[config.mk]
export PLATFORM = ihp-sg13g2
export DESIGN_NAME = des_expand_mix_pipe
export DESIGN_NICKNAME = d
export VERILOG_FILES = /design/src/rtl/des_expand_mix_pipe.sv
export SDC_FILE = /design/constraint.sdc
export NUM_CORES = 1
export LEC_CHECK = 0
export ABC_AREA = 1
export BUFFER_PORTS_ARGS = -buffer_cell sg13g2_buf_2
export CAP_MARGIN = 40
export CORE_MARGIN = 18
export CORE_UTILIZATION = 54
export DETAILED_ROUTE_END_ITERATION = 12
export PLACE_DENSITY_LB_ADDON = 0.15
export SLEW_MARGIN = 30
export SYNTH_ARGS = -nofsm -noshare
export SYNTH_HDL_FRONTEND = slang
export SYNTH_SLANG_ARGS = --single-unit
[constraint.sdc]
create_clock -name clk -period 1.1 [get_ports clk]
set_input_delay 0.055 -clock clk [delete_from_list [all_inputs] [get_ports clk]]
set_output_delay 0.055 -clock clk [all_outputs]
set_load 0.05 [all_outputs]
[src/rtl/des_expand_mix_pipe.sv]
// DES E-expansion (32->48) mixed with a round subkey, LANES wide, STAGES deep,
// with valid/ready backpressure. Define DES_EXPAND_SALT_EN to add crypt(3)-style salt swapping.
module des_expand_mix_pipe #(
  parameter int LANES  = 1,
  parameter int STAGES = 2,
  parameter int TAG_W  = 4
) (
  input  logic                  clk,
  input  logic                  rst_n,
  input  logic                  in_valid,
  output logic                  in_ready,
  input  logic [32*LANES-1:0]   in_r,
  input  logic [48*LANES-1:0]   in_key,
`ifdef DES_EXPAND_SALT_EN
  input  logic [12*LANES-1:0]   in_salt,
`endif
  input  logic [TAG_W-1:0]      in_tag,
  output logic                  out_valid,
  input  logic                  out_ready,
  output logic [48*LANES-1:0]   out_x,
  output logic [TAG_W-1:0]      out_tag
);

  localparam int XW = 48 * LANES;

  // Standard DES E table; R bit 31 is DES bit 1, out bit 47 is E bit 1.
  function automatic logic [47:0] e_expand(input logic [31:0] r);
    return {r[0], r[31:27], r[28:23], r[24:19], r[20:15],
            r[16:11], r[12:7], r[8:3], r[4:0], r[31]};
  endfunction

  logic [STAGES-1:0] v_q, v_d;
  logic [XW-1:0]     x_q   [STAGES];
  logic [XW-1:0]     x_d   [STAGES];
  logic [TAG_W-1:0]  tag_q [STAGES];
  logic [TAG_W-1:0]  tag_d [STAGES];
  logic [STAGES-1:0] adv;
  logic [XW-1:0]     mix;

  always_comb begin : mix_comb
    logic [47:0] e_lane;
    mix    = '0;
    e_lane = '0;
    for (int l = 0; l < LANES; l++) begin
      e_lane = e_expand(in_r[32*l +: 32]);
`ifdef DES_EXPAND_SALT_EN
      // Salt must be applied to the beat it arrives with, before the key XOR.
      for (int i = 0; i < 12; i++) begin
        if (in_salt[12*l + i]) begin
          {e_lane[47-i], e_lane[23-i]} = {e_lane[23-i], e_lane[47-i]};
        end
      end
`endif
      mix[48*l +: 48] = e_lane ^ in_key[48*l +: 48];
    end
  end

  // A stage may load when it is empty or when everything downstream of it moves.
  always_comb begin : adv_chain
    logic acc;
    adv = '0;
    acc = out_ready;
    for (int k = STAGES - 1; k >= 0; k--) begin
      acc    = acc | ~v_q[k];
      adv[k] = acc;
    end
  end

  // NOTE: every always_comb output gets a default first so no path leaves it unassigned (no latch).
  always_comb begin
    v_d   = v_q;
    x_d   = x_q;
    tag_d = tag_q;
    if (adv[0]) begin
      v_d[0] = in_valid;
      if (in_valid) begin
        x_d[0]   = mix;
        tag_d[0] = in_tag;
      end
    end
    for (int k = 1; k < STAGES; k++) begin
      if (adv[k]) begin
        v_d[k] = v_q[k-1];
        if (v_q[k-1]) begin
          x_d[k]   = x_q[k-1];
          tag_d[k] = tag_q[k-1];
        end
      end
    end
  end

  // NOTE: non-blocking assignments only in sequential blocks, so all stages update from pre-edge values.
  // NOTE: data registers are reset (not just valids) because out_x/out_tag must read zero in reset.
  always_ff @(posedge clk or negedge rst_n) begin
    if (!rst_n) begin
      v_q <= '0;
      for (int k = 0; k < STAGES; k++) begin
        x_q[k]   <= '0;
        tag_q[k] <= '0;
      end
    end else begin
      v_q   <= v_d;
      x_q   <= x_d;
      tag_q <= tag_d;
    end
  end

  assign in_ready  = adv[0] & rst_n;
  assign out_valid = v_q[STAGES-1];
  assign out_x     = x_q[STAGES-1];
  assign out_tag   = tag_q[STAGES-1];

endmodule

# Yosys cells after proc, flatten, opt, wreduce, memory -nomap -nowiden
# Cells that the tools add are included.
# W data, S select, Z words.
# word_totals
out_inout_bits,54
in_bits,88
elab_cells,14
regBits,106
# op_classes
reduce_logical,2
bitwise,6
# op_table
op,n
$xor A48 B48 Y48,1
$reduce_and A2 Y1,2
$not A1 Y1,2
$or A1 B1 Y1,2
$and A1 B1 Y1,1

# Logic depth before layout (Yosys ltp)
# Gate-level depths: netlist of the first run.
# logic_depth
ltp_word,4
ltp_mapped,8

# Worst setup path before layout of the first run
# OpenSTA, ideal clock, no wires.
# synth_timing
path_type,register to register
start,register v_q[1]
end,register x_q[82] (netlist bit)
required_ps,983
synth_period_minus_slack_ps,961
slack_ps,139
arrival_time_ps,844
stages_incl_launch_ff,8
path_buffers,3
cell_sequence,dfrbpq_1 > nand3_1 > buf_4 > nand2_2 > buf_8 > buf_16 > nand2_1 > nand2_1
# synth_via
elab_chain_cells,4
# synth_rtl
item,line_no,rtl
from (decl),32,"logic [STAGES-1:0] v_q, v_d;"
from (signal assigned),102,v_q <= v_d;
$not A1 Y1,64,acc = acc | ~v_q[k];
$or A1 B1 Y1 (2 in a row),64,
$reduce_and A2 Y1 (no source line),-,
"to (signal, indexed assignment)",98,x_q[k] <= '0;
to (signal assigned),103,x_q <= x_d;
to (decl),33,logic [XW-1:0] x_q [STAGES];
# No other way between the ends.
# A chain may end at the register's enable or synchronous reset.

# Worst setup path after layout of the first run
# layout_timing
start,register v_q[1]
end,output in_ready
# layout_via
elab_chain_cells,4
# layout_rtl
item,line_no,rtl
$not A1 Y1,64,
$or A1 B1 Y1 (2 in a row),64,
$and A1 B1 Y1,108,assign in_ready = adv[0] & rst_n;
to (decl),11,"output logic in_ready,"
# No other way between the ends.

==> impl_metrics.csv, run 1 <==
group,metric,value,unit
run_status,status,"finished, violations left",
run_status,violations,"fanout limit",
timing,worst_pin_slew,225,ps
timing,final.setup.tns,0,ps
finish,stdcell_area,12500,um2
finish,n_antenna_cell,0,
routing,wl_metal3,7.28,mm
yosys,netlist_area,9350,um2
grt,grt_antenna_before_repair,0,
placement,place_ws,86.1,ps
routing,wl,19.1,mm
die,initial_utilization,55.5,%
die,coreArea,16800,um2
timing,hold_viol,0,
yosys,synth.distinct_cells,14,
clock_network,cts_sinks,106,
clock_network,cts_buffers,17,
timing,layout_setup_ws,84.5,ps
setup_path,critPathArrivalTime,960,ps
timing,fmax,0.985,GHz
timing,fanout_violations,1,
worst_hold_path,min_path_type,"in -> async",
power,power.leakage,382,nW
die,rows,34,
clock_network,clockRootBuffer,"buf_4",
setup_path,r2r_start,"v_q[1]",
setup_path,endpoint_kind,"primary output",
routing,antenna_left,0,
finish,fin_util,74.4,%
die,dieWidth,168,um
routing,vias,4284,
routing,wl_metal4,749,um
yosys,syn-num-nets,644,
power,power_density,938,nW/um2
routing,wl_per_cell,23.4,um
finish,final_cell_mix,"buf_2 (157), nand2_1 (115), dfrbpq_1 (105)",
timing,setup_viol,0,
power,vdd_drop_max,12500,uV
grt,grt_remaining_overflow,0,
yosys,syn_area_per_cell,16.8,um2
timing,fin_crit_sh,92.3,%
yosys,ys_seq_elements,106,
routing,drt_iter0_markers,286,
finish,fin_nets,899,
setup_path,worstSetupStartpointType,"flip-flop",
yosys,ys_seq_area_share,55.6,%
placement,dpl_cell_area,10400,um2
yosys,synth_comb_area_leader,"simple AND/OR/NAND/NOR gates",
routing,dr.pass1.iters,4,
finish,layout_commonest_cell,"buf_2",
timing,finalCriticalPeriod,1020,ps
setup_path,worst_ep_required_time,1040,ps
finish,synthToLayoutAreaGrowth,34.0,%
yosys,synthTopCellsByArea,"dfrbpq_1 (56%), nand2_1 (8.9%), xor2_1 (7.5%), nand2_2 (5.4%), nand3_1 (5.1%)",
yosys,syn_inst,556,
clock_network,htree_levels,4,
placement,io_buffers,141,
die,io_pins,142,
yosys,synth_simple_gate_area_share,19.5,%
setup_path,cp_top_family,"buffers and inverters",
timing,maxSlewViolCount,0,
die,die_area,28100,um2
die,n_tap_cell,0,
setup_path,critPathKind,"reg -> out",
yosys,muxShareOfSynthArea,0,%
setup_path,critPathSlowestCell,"dfrbpq_2",
yosys,yosysWarnings,1,
timing,worst_hold_slack,72.0,ps
run,cap_violations,0,
grt,grt_pass1_vias,4566,
setup_path,cp_max_fo,3,
clock_network,insertion_delay,340,ps
grt,grtUsageTotal,9.44,%
clock_network,cts_tree,"done",
placement,gp_congestion,0.550,
timing,skew,5.85,ps
clock_network,path_clk_slew,40,ps
timing,max_slew_margin,91.0,%
yosys,synth_compound_area_share,5.05,%
setup_path,reg2reg_to,"x_q[62]",
yosys,synth_top_cell_by_area,"dfrbpq_1",
timing,grt_setup_unrepaired,"no",
finish,drive_gt1_share,28.3,%
setup_path,ff2ff_setup_slack,110,ps
routing,routedLengthmetal2,11.1,mm
grt,grt_max_degree,17,
routing,drc,0,
die,die_h,168,um
placement,dpl.hpwl,13.5,mm
setup_path,critPathMaxStageDelay,200,ps
yosys,synthDominantCellAreaShare,55.6,%
setup_path,crit_buf_inv,2,
setup_path,crit_chain,"nand3_1, buf_8, and2_1, buf_4",
grt,grt_pass1_wl,29.9,mm
yosys,synthXorXnorAreaFrac,7.45,%
routing,via_per_inst,5.26,
setup_path,r2r_cells,7,
clock_network,cts.path.max_buffers,2,
-- synthesized netlist by cell type --
cell type,count
inv_1,52
buf_16,5
and2_1,1
dfrbpq_1,106
buf_4,6
nand2_1,115
nand3_1,53
buf_8,2
nand2_2,46
buf_1,64
o21ai_1,52
xor2_1,48
buf_2,5
inv_2,1
-- repair_timing --
item,CTS,global route
setup buffers,1,1
pin swaps,1,1
hold buffers,101,1
hold endpoints to repair,53,1
resized for setup,0,6
endpoints found under the setup margin,1,15
-- kinds of logic (layout without fill, tap and decap cells) --
group                  count (synthesis)  after routing
buffers and inverters                135            394
AND/OR/NAND/NOR                      215            215
XOR/XNOR                              48             48
flip-flops                           106            106
AO/OA/AOI/OAI                         52             52
-- routing by layer --
layer | vias to the layer above | GRT usage, % | share of wire, %
Metal3 | 105 | 12.8 | 38
Metal4 | 0 | 0.571 | 3.9
Metal1 | 2286 | - | -
Metal5 | - | 0 | 0
Metal2 | 1893 | 26.1 | 58
-- cell type report --
cell class | instances | area, um2
Clock buffer | 17 | 392
Multi-Input combinational cell | 315 | 2990
Fill cell | 721 | 4320
Sequential cell | 106 | 5190
Timing Repair Buffer | 318 | 3620
Clock inverter | 6 | 32.7
Inverter | 53 | 290
-- sequential cells by signal, indices dropped and copies added, names as in the netlist --
| register | count |
|---|---|
| x_q | 48 |
| out_x | 48 |
| tag_q | 4 |
| v_q | 2 |
| out_tag | 4 |
-- power by group --
part           total [mW]  internal, mW  switching (mW)
clock network        2.02          1.11           0.908
logic                3.00          1.14            1.85
registers            6.73          6.39           0.340
total                11.7          8.65            3.10
-- through the flow --
step / cells / total power, mW
floorplan: 556 / 8.74
global placement: 688 / 9.38
detailed placement: 688 / 9.45
CTS: 813 / 11.8
global route: 815 / 12.2
finish: 815 / 11.7
-- how the worst max path moves through the flow --
| stage | cells past startpoint | end | from |
|---|---|---|---|
| after floorplan | 7 | x_q[82] | v_q[1] |
| after global placement | 5 | x_q[56] | v_q[1] |
| after global routing | 4 | in_ready | v_q[1] |
| after detailed placement | 5 | x_q[59] | v_q[1] |
| after CTS | 4 | in_ready | v_q[1] |
| final | 4 | in_ready | v_q[1] |
Note: power is estimated with default switching activity, not from simulation.
==> run 2: changes to the inputs <==
--- a/config.mk
+++ b/config.mk
@@ -12,6 +12,7 @@
 export CORE_UTILIZATION = 54
 export DETAILED_ROUTE_END_ITERATION = 12
 export PLACE_DENSITY_LB_ADDON = 0.15
+export REMOVE_ABC_BUFFERS = 1
 export SLEW_MARGIN = 30
 export SYNTH_ARGS = -nofsm -noshare
 export SYNTH_HDL_FRONTEND = slang
==> impl_metrics.csv, run 2 (synthesized netlist as in run 1, its figures left out) <==
group,metric,value,unit
run_status,status,"finished, violations left",
run_status,violations,"fanout limit",
run,cap_violations,0,
routing,wl_per_cell,22.3,um
setup_path,endpoint_kind,"primary output",
routing,via_per_inst,5.11,
placement,io_buffers,141,
finish,final_cells,811,
clock_network,cts_buffers,17,
timing,fanout_violations,1,
finish,final_cell_mix,"buf_2 (158), nand2_1 (115), dfrbpq_1 (106)",
routing,wl,18.1,mm
grt,grt_max_degree,17,
timing,layout_setup_ws,78.0,ps
setup_path,r2r_start,"v_q[1]",
setup_path,crit_start,"rst_n",
placement,place_inst,683,
finish,layout_commonest_cell,"buf_2",
setup_path,ff2ff_setup_slack,100,ps
finish,synthToLayoutAreaGrowth,33.4,%
setup_path,worst_ep_required_time,1040,ps
finish,num-fill-cells,727,
die,dieWidth,168,um
grt,grt_antenna_before_repair,0,
timing,maxSlewViolCount,0,
die,coreArea,16800,um2
clock_network,cts.path.max_buffers,2,
timing,worst_hold_slack,112,ps
placement,dpl_cell_area,10300,um2
finish,drive_gt1_share,28.1,%
placement,gp_congestion,0.537,
clock_network,htree_levels,4,
die,initial_utilization,55.5,%
finish,multi_input_area,2990,um2
clock_network,path_clk_slew,40,ps
die,rows,34,
setup_path,critPathMaxStageDelay,340,ps
timing,fmax,0.978,GHz
power,p_total,11.7,mW
routing,drc,0,
finish,n_antenna_cell,0,
die,io_pins,142,
routing,dr.pass1.iters,4,
timing,finalCriticalPeriod,1020,ps
timing,grt_setup_unrepaired,"no",
finish,fin_util,74.1,%
setup_path,reg2reg_to,"x_q[77]",
grt,grt_pass1_wl,28.7,mm
clock_network,cts_sinks,106,
clock_network,insertion_delay,340,ps
clock_network,clockRootBuffer,"buf_4",
die,die_h,168,um
setup_path,critPathSlowestCell,"dlygate4sd3_1",
power,power.leakage,381,nW
power,vdd_drop_max,13000,uV
die,n_tap_cell,0,
finish,fin_nets,895,
worst_hold_path,min_from,"in_valid",
routing,antenna_left,0,
clock_network,cts_tree,"done",
timing,fin_crit_sh,92.9,%
timing,max_slew_margin,90.9,%
timing,hold_viol,0,
worst_hold_path,min_to,"x_q[88]",
worst_hold_path,min_path_cells,4,
grt,grt_remaining_overflow,0,
setup_path,critPathArrivalTime,970,ps
timing,worst_pin_slew,229,ps
timing,skew,3.09,ps
power,power_density,938,nW/um2
routing,drt_iter0_markers,162,
timing,final.setup.tns,0,ps
grt,grtUsageTotal,8.88,%
placement,place_ws,87.8,ps
finish,stdcell_area,12500,um2
setup_path,critPathKind,"in -> out",
worst_hold_path,min_path_type,"in -> reg",
die,die_area,28100,um2
grt,grt_pass1_vias,4391,
setup_path,crit_chain,"dlygate4sd3_1, buf_2, buf_1, and2_1, buf_4",
routing,vias,4148,
setup_path,r2r_cells,7,
setup_path,worstSetupStartpointType,"input pin",
finish,seq_area,5190,um2
placement,dpl.hpwl,13.0,mm
setup_path,cp_max_fo,8,
timing,setup_viol,0,
==> run 2: cell types whose count changed in the layout (fill, tap and decap cells not counted), sizes merged <==
cell  delta
buf      -4
==> run 2: repair_timing <==
action,4_1_cts,5_1_grt
endpoints found under the hold margin,54,0
setup buffers,1,2
setup endpoints to repair,1,18
resized for setup,1,5
hold buffers,102,0
pin swaps,1,1
gates cloned,0,0
==> run 2: worst max-delay path by stage <==
stage | end | depth (start not counted)
2_1_floorplan | x_q[82] | 4
3_5_place_dp | x_q[55] | 5
3_3_place_gp | x_q[69] | 5
4_1_cts | x_q[55] | 6
6_report | in_ready | 5
5_1_grt | x_q[87] | 7
==> run 2: worst max-delay path, delay by kind of cell <==
kind,cells,cell delay [ps]
buf+inv,4,780
simple gates,1,120
==> run 2: final cells by class <==
type	count	area share, %
sequential	106	41.6
timing repair buffer	314	28.6
multi-input combinational	315	24.0
clock buffer	17	3.14
inverter	53	2.33
clock inverter	6	0.262
==> run 2: report_power, final <==
group | switching [mW] | internal [mW]
Sequential | 0.328 | 6.39
Clock | 0.911 | 1.11
Combinational | 1.83 | 1.14
Total | 3.07 | 8.64
==> run 2: routing by layer <==
metal   global-route usage [%]  vias to the layer above  wire [um]  share of wire [%]
Metal2                    25.1                     1831      10900                 60
Metal4                       0                        0        305                1.7
Metal3                    12.1                       54       6870                 38
Metal5                       0                        -          0                  0
Metal1                       -                     2263          -                  -
==> run 3: changes to the inputs <==
--- a/config.mk
+++ b/config.mk
@@ -9,9 +9,10 @@
 export BUFFER_PORTS_ARGS = -buffer_cell sg13g2_buf_2
 export CAP_MARGIN = 40
 export CORE_MARGIN = 18
-export CORE_UTILIZATION = 54
+export CORE_UTILIZATION = 49
 export DETAILED_ROUTE_END_ITERATION = 12
 export PLACE_DENSITY_LB_ADDON = 0.15
+export RECOVER_POWER = 100
 export REMOVE_ABC_BUFFERS = 1
 export SLEW_MARGIN = 30
 export SYNTH_ARGS = -nofsm -noshare
==> constraint.sdc (replaced) <==
create_clock -name clk -period 0.9 [get_ports clk]
set_input_delay 0.045 -clock clk [delete_from_list [all_inputs] [get_ports clk]]
set_output_delay 0.045 -clock clk [all_outputs]
set_load 0.05 [all_outputs]
==> impl_metrics.csv, run 3 (synthesized netlist as in run 1, its figures left out) <==
group,metric,value,unit
clock_network,insertion_delay,340,ps
setup_path,critPathMaxStageDelay,190,ps
finish,layout_commonest_cell,"buf_2",
power,power_density,1110,nW/um2
worst_hold_path,min_path_type,"in -> async",
grt,grt_pass1_wl,30.2,mm
power,p_sw_share,26.6,%
die,die_h,174,um
routing,wl,19.5,mm
clock_network,clockRootBuffer,"buf_4",
routing,wl_per_cell,23.4,um
finish,n_antenna_cell,0,
setup_path,crit_chain,"nand3_1, buf_1, buf_2, buf_2, buf_8, buf_4, nand3_1, nand2_1",
setup_path,critPathArrivalTime,1200,ps
setup_path,crit_buf_inv,5,
finish,stdcell_area,13100,um2
clock_network,cts_sinks,106,
power,seqPwrFrac,56.5,%
placement,dpl.hpwl,13.9,mm
clock_network,cts_buffers,17,
setup_path,worstSetupStartpointType,"flip-flop",
finish,fin_util,70.1,%
placement,gp_congestion,0.530,
grt,grt_pass1_vias,4603,
clock_network,path_clk_slew,40,ps
power,p_clk_share,17.2,%
routing,antenna_left,0,
power,p_int,10.7,mW
finish,fin_nets,918,
timing,maxSlewViolCount,0,
timing,final.setup.tns,-2440,ps
timing,max_slew_margin,90.1,%
timing,layout_setup_ws,-82.2,ps
placement,dpl_cell_area,10700,um2
routing,dr.pass1.iters,4,
setup_path,cp_top_family,"buffers and inverters",
timing,skew,2.69,ps
routing,routedLengthmetal2,11.8,mm
timing,worst_pin_slew,247,ps
clock_network,htree_levels,4,
die,coreArea,18700,um2
run_status,status,"finished, violations left",
grt,grt_max_degree,17,
routing,wl_metal3,7.49,mm
finish,drive_gt1_share,28.5,%
timing,grt_setup_unrepaired,"yes",
die,n_tap_cell,0,
finish,final_cell_mix,"buf_2 (111), dfrbpq_1 (105), dlygate4sd3_1 (102)",
run_status,violations,"fanout limit, setup timing",
setup_path,cp_max_fo,8,
clock_network,cts_tree,"done",
power,power.leakage,469,nW
clock_network,cts.path.max_buffers,2,
die,die_area,30300,um2
power,p_sw,3.87,mW
power,vdd_drop_max,29800,uV
setup_path,worst_ep_required_time,1120,ps
timing,hold_viol,0,
die,initial_utilization,49.9,%
power,combPwrFrac,26.3,%
routing,vias,4237,
finish,multi_input_area,3100,um2
setup_path,critPathKind,"reg -> reg",
grt,grtUsageTotal,8.64,%
run,cap_violations,0,
die,io_pins,142,
routing,via_per_inst,5.08,
routing,wl_metal4,234,um
routing,top_layer,"Metal4",
timing,fmax,1.02,GHz
setup_path,critPathSlowestCell,"dfrbpq_1",
grt,grt_remaining_overflow,0,
finish,num-fill-cells,870,
placement,io_buffers,141,
routing,drc,0,
timing,setup_viol,58,
die,rows,36,
timing,finalCriticalPeriod,982,ps
timing,fanout_violations,1,
finish,seq_area,5190,um2
die,dieWidth,174,um
routing,drt_iter0_markers,163,
timing,fin_crit_sh,109,%
finish,synthToLayoutAreaGrowth,40.5,%
grt,grt_antenna_before_repair,0,
setup_path,endpoint_kind,"flip-flop",
==> run 3: worst reg2reg max path, stage delays in order, from the launching register on <==
cell,delay [ps]
dfrbpq_1,190
nand3_1,110
buf_1,90
buf_2,80
buf_2,80
buf_8,80
buf_4,90
nand3_1,60
nand2_1,70
==> run 3: power by group through the flow <==
stage,sequential [mW],combinational (mW),clock [mW]
2_1_floorplan,9.37,0.908,0
3_3_place_gp,8.27,3.34,0
3_5_place_dp,8.29,3.40,0
4_1_cts,8.23,3.82,2.55
5_1_grt,8.32,4.12,2.73
6_report,8.22,3.83,2.50
==> run 3: final timing paths <==
path	endpoint	from	depth (start not counted)	slack, ps
max	x_q[77]	v_q[0]	8	-80
min	out_x[30]	rst_n	2	70
max reg2reg	x_q[77]	v_q[0]	8	-80
min reg2reg	out_tag[0]	out_tag[0]	2	290
max in group asynchronous	x_q[58]	rst_n	3	530
min in group clk	out_x[25]	out_ready	7	190
==> run 3: metrics by stage <==
stage	hold WS (ps)	setup slack, ps	total power [mW]	std cells
after floorplan	142	-1830	10.3	474
after global placement	232	37.5	11.6	686
after detailed placement	235	-85.9	11.7	688
after CTS	62.1	-83.7	14.6	817
after global routing	49.1	-153	15.2	834
final	67.2	-82.2	14.5	834
==> run 3: metal layers <==
metal | up-vias | track usage (%)
Metal5 | - | 0
Metal4 | 0 | 0.238
Metal3 | 30 | 12.2
Metal2 | 1892 | 23.6
Metal1 | 2315 | -
==> run 3: area by class of cell <==
| class | instances | area share, % |
|---|---|---|
| clock inverters | 6 | 0.249 |
| flip-flops and latches | 106 | 39.5 |
| repair buffers | 337 | 31.4 |
| multi-input cells | 315 | 23.6 |
| inverters | 53 | 2.21 |
| clock buffers | 17 | 2.98 |
==> run 3: what timing repair did <==
action	in CTS	in global routing
setup buffers	4	17
gates resized for setup	8	55
hold buffers	102	0
endpoints found under the hold margin	53	0
pin swaps	1	12
setup endpoints to repair	51	82
